<file path="src/rtl/pw_pkg.sv">
// Shared definitions for the pointwise MAC lane: default widths, sequencer states
// and the saturation bounds of the default-width accumulator.
package pw_pkg;
    localparam int ACT_BITWIDTH_DEF  = 16;
    localparam int WGT_BITWIDTH_DEF  = 16;
    localparam int SUM_BITWIDTH_DEF  = 64;
    localparam int ADDR_BITWIDTH_DEF = 12;
    localparam int CH_BITWIDTH_DEF   = 12;

    typedef enum logic [1:0] {
        IDLE  = 2'd0,
        FETCH = 2'd1,
        DRAIN = 2'd2,
        OUT   = 2'd3
    } state_t;

    localparam logic [SUM_BITWIDTH_DEF-1:0] SUM_MAX = {1'b0, {(SUM_BITWIDTH_DEF-1){1'b1}}};
    localparam logic [SUM_BITWIDTH_DEF-1:0] SUM_MIN = {1'b1, {(SUM_BITWIDTH_DEF-1){1'b0}}};
endpackage

</file>
<file path="src/rtl/macc.sv">
// Combinational signed multiply-accumulate: sum_o = a_i * b_i + c_i, computed at
// INTER_BITWIDTH so the caller can detect overflow of the SUM_IN_BITWIDTH range.
module macc #(
    parameter int ACT_BITWIDTH    = 16,
    parameter int WGT_BITWIDTH    = 16,
    parameter int SUM_IN_BITWIDTH = 64,
    parameter int INTER_BITWIDTH  = 65
) (
    input  logic signed [ACT_BITWIDTH-1:0]    a_i,
    input  logic signed [WGT_BITWIDTH-1:0]    b_i,
    input  logic signed [SUM_IN_BITWIDTH-1:0] c_i,
    output logic signed [INTER_BITWIDTH-1:0]  sum_o
);
    logic signed [ACT_BITWIDTH+WGT_BITWIDTH-1:0] prod;

    assign prod  = a_i * b_i;
    assign sum_o = INTER_BITWIDTH'(prod) + INTER_BITWIDTH'(c_i);
endmodule

</file>
<file path="src/rtl/pw_macc_seq.sv">
// Sequencer for one pointwise MAC lane: streams N operand pairs from the buffers,
// accumulates them onto a bias with saturation and offers the result valid/ready.
module pw_macc_seq
    import pw_pkg::*;
#(
    parameter int ACT_BITWIDTH  = ACT_BITWIDTH_DEF,
    parameter int WGT_BITWIDTH  = WGT_BITWIDTH_DEF,
    parameter int SUM_BITWIDTH  = SUM_BITWIDTH_DEF,
    parameter int ADDR_BITWIDTH = ADDR_BITWIDTH_DEF,
    parameter int CH_BITWIDTH   = CH_BITWIDTH_DEF
) (
    input  logic                     clk,
    input  logic                     reset,
    input  logic                     start,
    input  logic [CH_BITWIDTH-1:0]   cfg_num_ch,
    input  logic [ADDR_BITWIDTH-1:0] cfg_act_base,
    input  logic [ADDR_BITWIDTH-1:0] cfg_wgt_base,
    input  logic [SUM_BITWIDTH-1:0]  cfg_bias,
    output logic                     busy,
    output logic                     rd_en,
    output logic [ADDR_BITWIDTH-1:0] act_addr,
    output logic [ADDR_BITWIDTH-1:0] wgt_addr,
    input  logic [ACT_BITWIDTH-1:0]  act_data,
    input  logic [WGT_BITWIDTH-1:0]  wgt_data,
    output logic                     out_valid,
    input  logic                     out_ready,
    output logic [SUM_BITWIDTH-1:0]  out_data,
    output logic                     out_sat
);
    localparam logic [SUM_BITWIDTH-1:0] ACC_MAX = {1'b0, {(SUM_BITWIDTH-1){1'b1}}};
    localparam logic [SUM_BITWIDTH-1:0] ACC_MIN = {1'b1, {(SUM_BITWIDTH-1){1'b0}}};

    state_t                   state_q, state_d;
    logic [CH_BITWIDTH-1:0]   num_ch_q, num_ch_d;
    logic [CH_BITWIDTH-1:0]   cnt_q, cnt_d;
    logic [ADDR_BITWIDTH-1:0] act_addr_q, act_addr_d;
    logic [ADDR_BITWIDTH-1:0] wgt_addr_q, wgt_addr_d;
    logic [SUM_BITWIDTH-1:0]  acc_q, acc_d;
    logic                     sat_q, sat_d;
    logic                     rd_q;

    logic signed [SUM_BITWIDTH:0] mac_sum;
    logic                         mac_ovf;
    logic [SUM_BITWIDTH-1:0]      mac_clamped;

    macc #(
        .ACT_BITWIDTH   (ACT_BITWIDTH),
        .WGT_BITWIDTH   (WGT_BITWIDTH),
        .SUM_IN_BITWIDTH(SUM_BITWIDTH),
        .INTER_BITWIDTH (SUM_BITWIDTH + 1)
    ) u_macc (
        .a_i  ($signed(act_data)),
        .b_i  ($signed(wgt_data)),
        .c_i  ($signed(acc_q)),
        .sum_o(mac_sum)
    );

    // The two top bits of the widened sum disagree exactly when it left the SUM range.
    assign mac_ovf     = mac_sum[SUM_BITWIDTH] ^ mac_sum[SUM_BITWIDTH-1];
    assign mac_clamped = mac_ovf ? (mac_sum[SUM_BITWIDTH] ? ACC_MIN : ACC_MAX)
                                 : mac_sum[SUM_BITWIDTH-1:0];

    always_comb begin
        state_d    = state_q;
        num_ch_d   = num_ch_q;
        cnt_d      = cnt_q;
        act_addr_d = act_addr_q;
        wgt_addr_d = wgt_addr_q;
        acc_d      = acc_q;
        sat_d      = sat_q;

        if (rd_q) begin
            acc_d = mac_clamped;
            if (mac_ovf) begin
                sat_d = 1'b1;
            end
        end

        case (state_q)
            IDLE: begin
                if (start) begin
                    num_ch_d   = cfg_num_ch;
                    cnt_d      = '0;
                    act_addr_d = cfg_act_base;
                    wgt_addr_d = cfg_wgt_base;
                    acc_d      = cfg_bias;
                    sat_d      = 1'b0;
                    state_d    = (cfg_num_ch != '0) ? FETCH : OUT;
                end
            end
            FETCH: begin
                if (cnt_q == num_ch_q - CH_BITWIDTH'(1)) begin
                    state_d = DRAIN;
                end else begin
                    cnt_d      = cnt_q + CH_BITWIDTH'(1);
                    act_addr_d = act_addr_q + ADDR_BITWIDTH'(1);
                    wgt_addr_d = wgt_addr_q + ADDR_BITWIDTH'(1);
                end
            end
            DRAIN: state_d = OUT;
            OUT: begin
                if (out_ready) begin
                    state_d = IDLE;
                end
            end
            default: state_d = IDLE;
        endcase
    end

    always_ff @(posedge clk) begin
        if (reset) begin
            state_q    <= IDLE;
            num_ch_q   <= '0;
            cnt_q      <= '0;
            act_addr_q <= '0;
            wgt_addr_q <= '0;
            acc_q      <= '0;
            sat_q      <= 1'b0;
            rd_q       <= 1'b0;
        end else begin
            state_q    <= state_d;
            num_ch_q   <= num_ch_d;
            cnt_q      <= cnt_d;
            act_addr_q <= act_addr_d;
            wgt_addr_q <= wgt_addr_d;
            acc_q      <= acc_d;
            sat_q      <= sat_d;
            rd_q       <= (state_q == FETCH);
        end
    end

    assign busy      = (state_q != IDLE);
    assign rd_en     = (state_q == FETCH);
    assign out_valid = (state_q == OUT);
    assign act_addr  = act_addr_q;
    assign wgt_addr  = wgt_addr_q;
    assign out_data  = acc_q;
    assign out_sat   = sat_q;
endmodule
</file>
<file path="config.mk">
export PLATFORM = asap7
export DESIGN_NAME = pw_macc_seq
export DESIGN_NICKNAME = d
export VERILOG_FILES = /design/src/rtl/pw_pkg.sv /design/src/rtl/macc.sv /design/src/rtl/pw_macc_seq.sv
export SDC_FILE = /design/constraint.sdc
export NUM_CORES = 1
export LEC_CHECK = 0
export ABC_AREA = 1
export BUFFER_PORTS_ARGS = -buffer_cell BUFx2_ASAP7_75t_R
export CORE_MARGIN = 1.5
export CORE_UTILIZATION = 50
export CORNER = BC
export CTS_CLUSTER_SIZE = 40
export DETAILED_ROUTE_END_ITERATION = 7
export PLACE_DENSITY_LB_ADDON = 0.15
export SYNTH_ARGS = -nofsm -noshare
export SYNTH_HDL_FRONTEND = slang
export SYNTH_SLANG_ARGS = --single-unit
</file>
<file path="constraint.sdc">
# times in ps, capacitances in fF
create_clock -name clk -period 1220 [get_ports clk]
set_input_delay 0 -clock clk [delete_from_list [all_inputs] [get_ports clk]]
set_output_delay 0 -clock clk [all_outputs]
set_load 2 [all_outputs]
</file>
Word-level counts from Yosys, hierarchy flattened
Index checks and enable logic that the tools add are counted.

storage, ports and cells
  input port bits = 136
  output and inout port bits = 92
  flip-flop bits (word level) = 116
  word-level logic and storage cells = 53

cells by class
  bitwise operators = 1
  multiply operators = 1
  add/subtract/negate cells = 5
  eq/ne operators = 8
  multiplexer cells = 23
  reduce and logical (&&, ||, !) cells = 7

operators by type and width
  operator                                                                  count
  64-bit two-way mux                                                        5
  12-bit two-way mux                                                        6
  12-bit one-hot mux with 2 select lines                                    3
  32-bit by 64-bit adder with 65-bit output                                 1
  12-bit by 1-bit adder with 12-bit output (second input constant)          3
  16-bit by 16-bit multiplier with 32-bit output                            1
  12-bit == test                                                            1
  12-bit nonzero test                                                       1
  12-bit by 1-bit subtractor with 12-bit output (second input constant)     1
  2-bit two-way mux                                                         4
  2-bit one-hot mux with 4 select lines                                     1
  3-bit AND reduction                                                       2
  2-bit == test (second input constant)                                     2
  1-bit two-way mux                                                         4
  2-bit by 1-bit inequality test with 1-bit output (second input constant)  2
  2-bit inequality test (second input constant)                             2
  2-bit nonzero test                                                        2
  2-bit by 1-bit == test with 1-bit output (second input constant)          1
  2-bit zero test                                                           1
  2-bit AND reduction                                                       1
  1-bit XOR                                                                 1

Depth between registers and ports, before layout
Gate-level depths: netlist of the first run.

  depth after elaboration = 7
  depth in mapped cells = 34
  gate-level depth less buffers = 30

By module
Synthesis of the first run repeated with hierarchy kept, for this count alone.

unflattened totals
  cell total of the unflattened synthesis = 3474
  area, all modules = 376.208 um^2

by module, submodules not included
  module       cells each  sequential area each (um^2)  area each (um^2)  times used
  macc         2536        0.000                        265.648           1
  pw_macc_seq  938         33.826                       110.560           1

Worst setup path before layout of the first run
OpenSTA, ideal clock, no wires.

  kind = input -> register
  start = input wgt_data[2]
  end = register acc_q[7] (netlist: out_data[7])
  library setup time = 11.6 ps
  path buffers = 3
  stages = 28
  arrival time = 837.0 ps
  path slack = 371.4 ps
  cell sequence = BUFx2 -> XOR2x2 -> AND2x2 -> INVx1 -> AND3x1 -> BUFx2 -> XNOR2x2 -> INVx1 -> FAx1 -> INVx1 -> FAx1 -> INVx1 -> NAND2x2 -> XOR2x2 -> XNOR2x1 -> XOR2x2 -> NOR2x1 -> NAND2x2 -> NOR2x1 -> NAND2x1 -> NOR2x1 -> AOI21x1 -> XOR2x1 -> XOR2x2 -> BUFx12f -> OAI21x1 -> NAND2x1 -> AOI21x1

between the ends
  cells in the longest elaborated chain, start to end = 7
  elaborated cells on any way between the ends = 8

ends and longest elaborated chain
  what                                                RTL line                              source
  start, declared                                     pw_macc_seq.sv:24                     input logic [WGT_BITWIDTH-1:0] wgt_data,
  16-bit by 16-bit multiplier with 32-bit output (*)  macc.sv:16                            assign prod = a_i * b_i;
  32-bit by 64-bit adder with 65-bit output (*)       macc.sv:17                            assign sum_o = INTER_BITWIDTH'(prod) + INTER_BITWIDTH'(c_i);
  64-bit two-way mux or 1-bit XOR (tied branches)     pw_macc_seq.sv:60, pw_macc_seq.sv:59
  64-bit two-way mux (*)                              pw_macc_seq.sv:60                     assign mac_clamped = mac_ovf ? (mac_sum[SUM_BITWIDTH] ? ACC_MIN : ACC_MAX)
  64-bit two-way mux (*)                              pw_macc_seq.sv:72                     if (rd_q) begin
  64-bit two-way mux                                  pw_macc_seq.sv:81                     if (start) begin
  64-bit two-way mux (*)                              pw_macc_seq.sv:79                     case (state_q)
  end signal, assigned                                pw_macc_seq.sv:117                    acc_q <= '0;
  end signal, assigned                                pw_macc_seq.sv:126                    acc_q <= acc_d;
  end, declared                                       pw_macc_seq.sv:38                     logic [SUM_BITWIDTH-1:0] acc_q, acc_d;

Mark *: on every way between the ends. The rest lies on a longest branch, timed or not.
A chain may end at the register's enable or synchronous reset.

Final worst setup path of the first run
  start = input wgt_data[2]
  end = register acc_q[1] (netlist: out_data[1])

Same word-level chain as after synthesis.

==> results of run 1 <==
==> state kept, by name, summed over array words and instances, names as in the netlist <==
signal	cells
act_addr	12
cnt_q	12
num_ch_q	12
out_data	64
out_sat	1
rd_q	1
state_q	2
wgt_addr	12
==> worst paths after layout <==
check / start / slack (ps) / cells past startpoint / to
max: wgt_data[2] / 408 / 31 / out_data[1]
min: cfg_bias[43] / 3 / 7 / out_data[43]
max reg2reg: out_data[15] / 537 / 22 / out_data[1]
min reg2reg: num_ch_q[4] / 41 / 1 / num_ch_q[4]
==> routing by layer <==
metal  up-vias  share of wire (%)  global-route usage [%]
M7           -              0.048                  0.0560
M3        1474                 51                    24.0
M6           2              0.012                  0.0136
M1       10300                  -                       -
M5           2                1.7                    1.43
M4         131                 11                    3.07
M2       15600                 37                    26.5
==> cells by family (layout without fill, tap and decap cells) <==
kind of cell	count (synthesis)	after routing	share of synthesized area (%)
buffers and inverters	976	1589	13.6
AND/OR/NAND/NOR	918	918	23.2
AO/OA/AOI/OAI	622	622	18.3
adder cells (fa/ha/maj)	364	364	20.3
XOR/XNOR	337	337	15.1
flip-flops	116	116	9.41
==> per-stage QoR <==
step	util [%]	area, µm²	setup slack (ps)	hold slack, ps	std cells
after floorplan	-	359	371	5.17	3333
after CTS	58.7	416	428	0.0409	4192
after detailed placement	52.6	373	380	18.4	3692
after global routing	58.7	416	387	1.51	4192
after global placement	52.6	373	391	18.2	3692
final	58.7	416	408	3.35	4192
==> cell type report <==
class                           instances  area share [%]
Timing Repair Buffer                  711            12.5
Tap cell                              246            1.72
Multi-Input combinational cell       2241            66.5
Inverter                              846            8.92
Clock inverter                         14           0.802
Clock buffer                           18            1.38
Sequential cell                       116            8.13
==> Yosys cell counts <==
library cell	n	area (µm²)
NAND2x2	27	3.94
AOI211x1	2	0.350
FAx1	346	70.6
OAI22x1	6	0.875
OA211x2	9	1.05
BUFx6f	9	1.31
OR5x1	2	0.233
NOR2x2	13	1.90
AOI22x1	4	0.583
AND2x2	276	24.1
AND3x2	1	0.102
XOR2x2	283	45.4
AOI21x1	164	19.1
INVx1	840	36.7
OAI21x1	136	15.9
OA21x2	82	8.37
INVx3	1	0.0729
AND5x1	1	0.117
OR4x1	2	0.204
NAND2x1	298	26.1
BUFx5	2	0.233
AND3x1	82	7.17
AO221x1	2	0.292
BUFx12f	8	2.10
BUFx4f	1	0.117
MAJx2	18	2.36
XNOR2x2	41	6.58
DFFHQNx1	116	33.8
AND2x4	2	0.292
INVx2	5	0.292
AO32x1	6	0.700
AND4x1	4	0.408
AOI221x1	1	0.204
OR2x2	24	2.10
NOR2x1	179	15.7
BUFx3	5	0.437
XNOR2x1	6	1.05
NAND3x1	7	1.12
AO22x1	2	0.262
XOR2x1	7	1.22
AO21x2	1	0.102
BUFx2	105	7.65
AO21x1	207	18.1
==> layout by cell type, fill, tap and decap left out, types with 3 or more instances in the layout <==
master        netlist  routed
AND2x2            276     276
AND3x1             82      81
AND4x1              4       4
AO21x1            207     206
AO32x1              6       6
AOI21x1           164     164
AOI22x1             4       4
BUFx16f             0      16
BUFx2             105     694
BUFx3               5      15
CKINVDCx5p33        0       5
DFFHQNx1          116     115
FAx1              346     346
INVx1             840     840
INVx2               5       5
INVx5               0       3
INVx8               0       3
MAJx2              18      18
NAND2x1           298     298
NAND2x2            27      27
NAND3x1             7       7
NOR2x1            179     179
NOR2x2             13      13
OA211x2             9       9
OA21x2             82      82
OAI21x1           136     136
OAI22x1             6       6
OR2x2              24      24
XNOR2x1             6       6
XNOR2x2            41      41
XOR2x1              7       7
XOR2x2            283     283
==> worst reg2reg max path: cells and delay by family (launching register included) <==
kind	cells	stage delay, ps
buffers and inverters	5	101
adders and majority gates	5	229
xor gates and xnor gates	3	143
and+or+nand+nor	3	44
AOI/OAI and AO/OA	6	108
DFF	1	54
==> summary.txt, run 1 <==
most used cell along the critical path = XOR2x2
YS warnings = 1
global-route wire length before repair = 13.5 mm
WL M2 = 3.03 mm
slew margin rel. = 32.1%
final period utilization = 66.5%
Hold-fix buffers, CTS = 468
# IOs = 228
status = finished, final reports clean
Hold Crit Class = input port to flop
initial DRC count = 346
worst path arrival time = 862 ps
Post-Route WL = 8.29 mm
Die Y = 29.8 µm
DP HPWL = 6.51 mm
CP Launch Type = input port
number of global-route vias before repair = 27200
Clock Latency Late Sink = 66 ps
Setup Buffers After CTS = 0
H-tree depth = 4
Layout fillers = 3957
synth unique cells = 43
Root Driver = BUFx8
Vias = 27500
Worst-Margin Slew = 217 ps
syn_nets = 3815
Seq/Total Area, Yosys = 9.41%
Buf/Inv on CP = 9
antenna diode count = 0
Remaining DRCs = 0
critical path capture point type = flop
M3 wire length = 4.22 mm
mapped cell area = 359 µm²
IO Port Bufs = 227
Layout area overhead = 15.8%
Die Wd = 29.8 µm
post-cts resize count = 0
Synth Area per Inst = 0.108 µm²
TNS Setup = 0 ps
starting density of the core = 50.7%
Post-Syn Instances = 3333
largest net degree at the start of global routing = 86
FF+latch area = 33.8 µm²
worst clock skew = 10.0 ps
wire per inst = 1.98 µm
share of cells above drive strength 1 = 38.7%
RSZ-0062 raised after global routing = no
# rows = 98
clock sink count = 116
CP max-delay cell = XOR2x2
Max Cap Viol = 0
Crit Path Max Fanout = 37
die area = 889 µm²
GRT Residual Overflow = 0
Multi-input gate area = 277 µm²
CP Class = input port to flop
Fmax = 1230 MHz
Seq cells post-synth = 116
CTS tree = built
GPL Wtd Cong = 0.603
CTS clk-pin slew, worst paths = 10 ps
M4 wire len = 895 µm
critical path's top delay family = XOR/XNOR gates
TritonRoute pass-1 iters = 4
max-slew violation count = 0
overall global routing resource usage = 11.4%
Final setup viols = 0
Vias per Instance = 6.57
Worst path max stage delay = 82 ps
Critical Path RT = 1270 ps
DRT antenna net count = 0
minimum clock period = 812 ps
CTS Buf Count = 17
Core Area = 709 µm²
final count of hold timing violations = 0
Clock Tree Buf Depth = 2
# nets final = 4415
Power of run 1 is not shown: default switching activity piles up to over one toggle a cycle in this logic, so the estimate is an artifact.
==> inputs of run 2 (changes only) <==
- clock period: 1220 -> 835 ps (I/O delays scaled with it)
==> run 2 against run 1 <==
- the flow now finishes with violations (hold timing)
- final area rose by 0.14%
- clock skew rose by 3.6 ps
- critical path type unchanged
- hold slack got worse by 5.0 ps
- critical path depth fell by 1
- non-clock buffer count rose by 6
- count of clock-buffer cells in the layout did not move
- wire length rose by 0.12%
==> summary.txt, run 2 (synthesis gave the netlist of run 1 again) <==
status = finished with violations (was finished, final reports clean)
failing checks = hold timing
Post-Route WL = 8.30 mm (was 8.29 mm)
starting density of the core = 50.7% (unchanged)
CP Class = input port to flop (unchanged)
TNS Setup = 0 ps (unchanged)
final period utilization = 88.0%
initial DRC count = 424 (was 346)
Final setup viols = 0 (unchanged)
wire per inst = 1.98 µm (about the same)
Root Driver = BUFx8 (unchanged)
most frequent cells in the layout = INVx1, BUFx2, FAx1, NAND2x1, XOR2x2 (unchanged)
Max Cap Viol = 0 (unchanged)
H-tree depth = 4 (unchanged)
overall global routing resource usage = 11.4% (about the same)
minimum clock period = 734 ps
share of cells above drive strength 1 = 38.9% (was 38.7%)
CTS clk-pin slew, worst paths = 12 ps (was 10 ps)
Worst-Margin Slew = 270 ps (was 217 ps)
post-cts resize count = 0 (unchanged)
max FFs per register = 64 (unchanged)
Setup Buffers After CTS = 0 (unchanged)
CTS Buf Count = 17 (unchanged)
slew margin rel. = 15.7% (was 32.1%)
most used cell along the critical path = XOR2x2 (unchanged)
# rows = 98 (unchanged)
hold slack = -1.68 ps (was 3.35 ps)
worst path arrival time = 791 ps (was 862 ps)
global-route wire length before repair = 13.5 mm (about the same)
largest net degree at the start of global routing = 82 (was 86)
M3 GRT Util = 23.9% (was 24.0%)
die area = 889 µm² (unchanged)
Die Wd = 29.8 µm (unchanged)
Remaining DRCs = 0 (unchanged)
Layout area overhead = 15.9% (was 15.8%)
worst clock skew = 13.6 ps (was 10.0 ps)
clock sink count = 116 (unchanged)
reg-to-reg startpoint = out_data[15] (unchanged)
Die Y = 29.8 µm (unchanged)
Hold Crit Class = input port to flop (unchanged)
Layout fillers = 3909 (was 3957)
TritonRoute pass-1 iters = 4 (unchanged)
antenna diode count = 0 (unchanged)
Critical Path RT = 891 ps (was 1270 ps)
worst r2r path cells = 22 (unchanged)
GR peak layer = M2 (unchanged)
CTS tree = built (unchanged)
Clock Latency Late Sink = 68 ps (was 66 ps)
CP Launch Type = input port (unchanged)
number of global-route vias before repair = 27400 (was 27200)
Vias = 27400 (was 27500)
Core Area = 709 µm² (unchanged)
hold_sp = cfg_bias[10] (was cfg_bias[43])
M2 GRT Util = 26.4% (was 26.5%)
DRT antenna net count = 0 (unchanged)
DP HPWL = 6.59 mm (was 6.51 mm)
Worst path max stage delay = 59 ps (was 82 ps)
max-slew violation count = 0 (unchanged)
routing usage on M4 = 3.35% (was 3.07%)
GRT Residual Overflow = 0 (unchanged)
Clock Tree Buf Depth = 2 (unchanged)
commonest non-fill, non-tap cell in the layout = INVx1 (unchanged)
Crit Path Max Fanout = 21 (was 37)
# nets final = 4421 (was 4415)
final count of hold timing violations = 6 (was 0)
Fmax = 1360 MHz
RSZ-0062 raised after global routing = no (unchanged)
GPL Wtd Cong = 0.596 (was 0.603)
hold path depth = 7 (unchanged)
IO Port Bufs = 227 (unchanged)
critical path capture point type = flop (unchanged)
Vias per Instance = 6.53 (was 6.57)
CP max-delay cell = XOR2x2 (unchanged)
# IOs = 228 (unchanged)
Setup crit start = wgt_data[1] (was wgt_data[2])
==> run 2: timing repair <==
| item | 4_1_cts | 5_1_grt |
|---|---|---|
| hold buffers | 456 | 11 |
| setup endpoints to repair | 0 | 0 |
| endpoints found under the hold margin | 103 | 11 |
==> run 2: per-layer routing <==
| metal | share of wire (%) | vias up | wire (µm) |
|---|---|---|---|
| M6 | 0 | 0 | 0 |
| M1 | - | 10300 | - |
| M2 | 36 | 15500 | 3030 |
| M4 | 11 | 151 | 906 |
| M7 | 0 | - | 0 |
| M3 | 51 | 1423 | 4210 |
| M5 | 1.9 | 4 | 159 |
==> run 2: area by class of cell <==
class	instances	area (µm²)	area share, %
inverter	846	37.1	8.91
multi-input combinational	2241	277	66.4
tap	246	7.17	1.72
clock buffer	18	5.74	1.38
clock inverter	14	3.18	0.763
sequential	116	33.8	8.12
timing repair buffer	717	52.9	12.7
==> run 2: worst paths after layout <==
| check | to | slack, ps |
|---|---|---|
| min | out_data[10] | -2 |
| max | out_data[1] | 101 |
| max reg2reg | out_data[1] | 177 |
| min reg2reg | num_ch_q[4] | 42 |
==> run 2: stage by stage <==
stage / util [%] / setup slack, ps / area [µm²] / hold slack, ps / instances
after floorplan: - / 55.8 / 359 / 5.17 / 3333
after global placement: 52.7 / 63.3 / 374 / 18.4 / 3699
after detailed placement: 52.7 / 59.5 / 374 / 18.5 / 3699
after CTS: 58.7 / 107 / 416 / 0.169 / 4187
after global routing: 58.8 / 73.9 / 417 / 0.457 / 4198
final: 58.8 / 101 / 417 / -1.68 / 4198
==> run 2: worst max-delay path, delay by kind of cell <==
| kind | cells | cell delay (ps) |
|---|---|---|
| AOI/OAI and AO/OA | 4 | 41 |
| buffers and inverters | 8 | 196 |
| and+or+nand+nor | 10 | 188 |
| adders and majority gates | 2 | 83 |
| xor gates and xnor gates | 6 | 222 |
Power of run 2 is left out for the same reason.
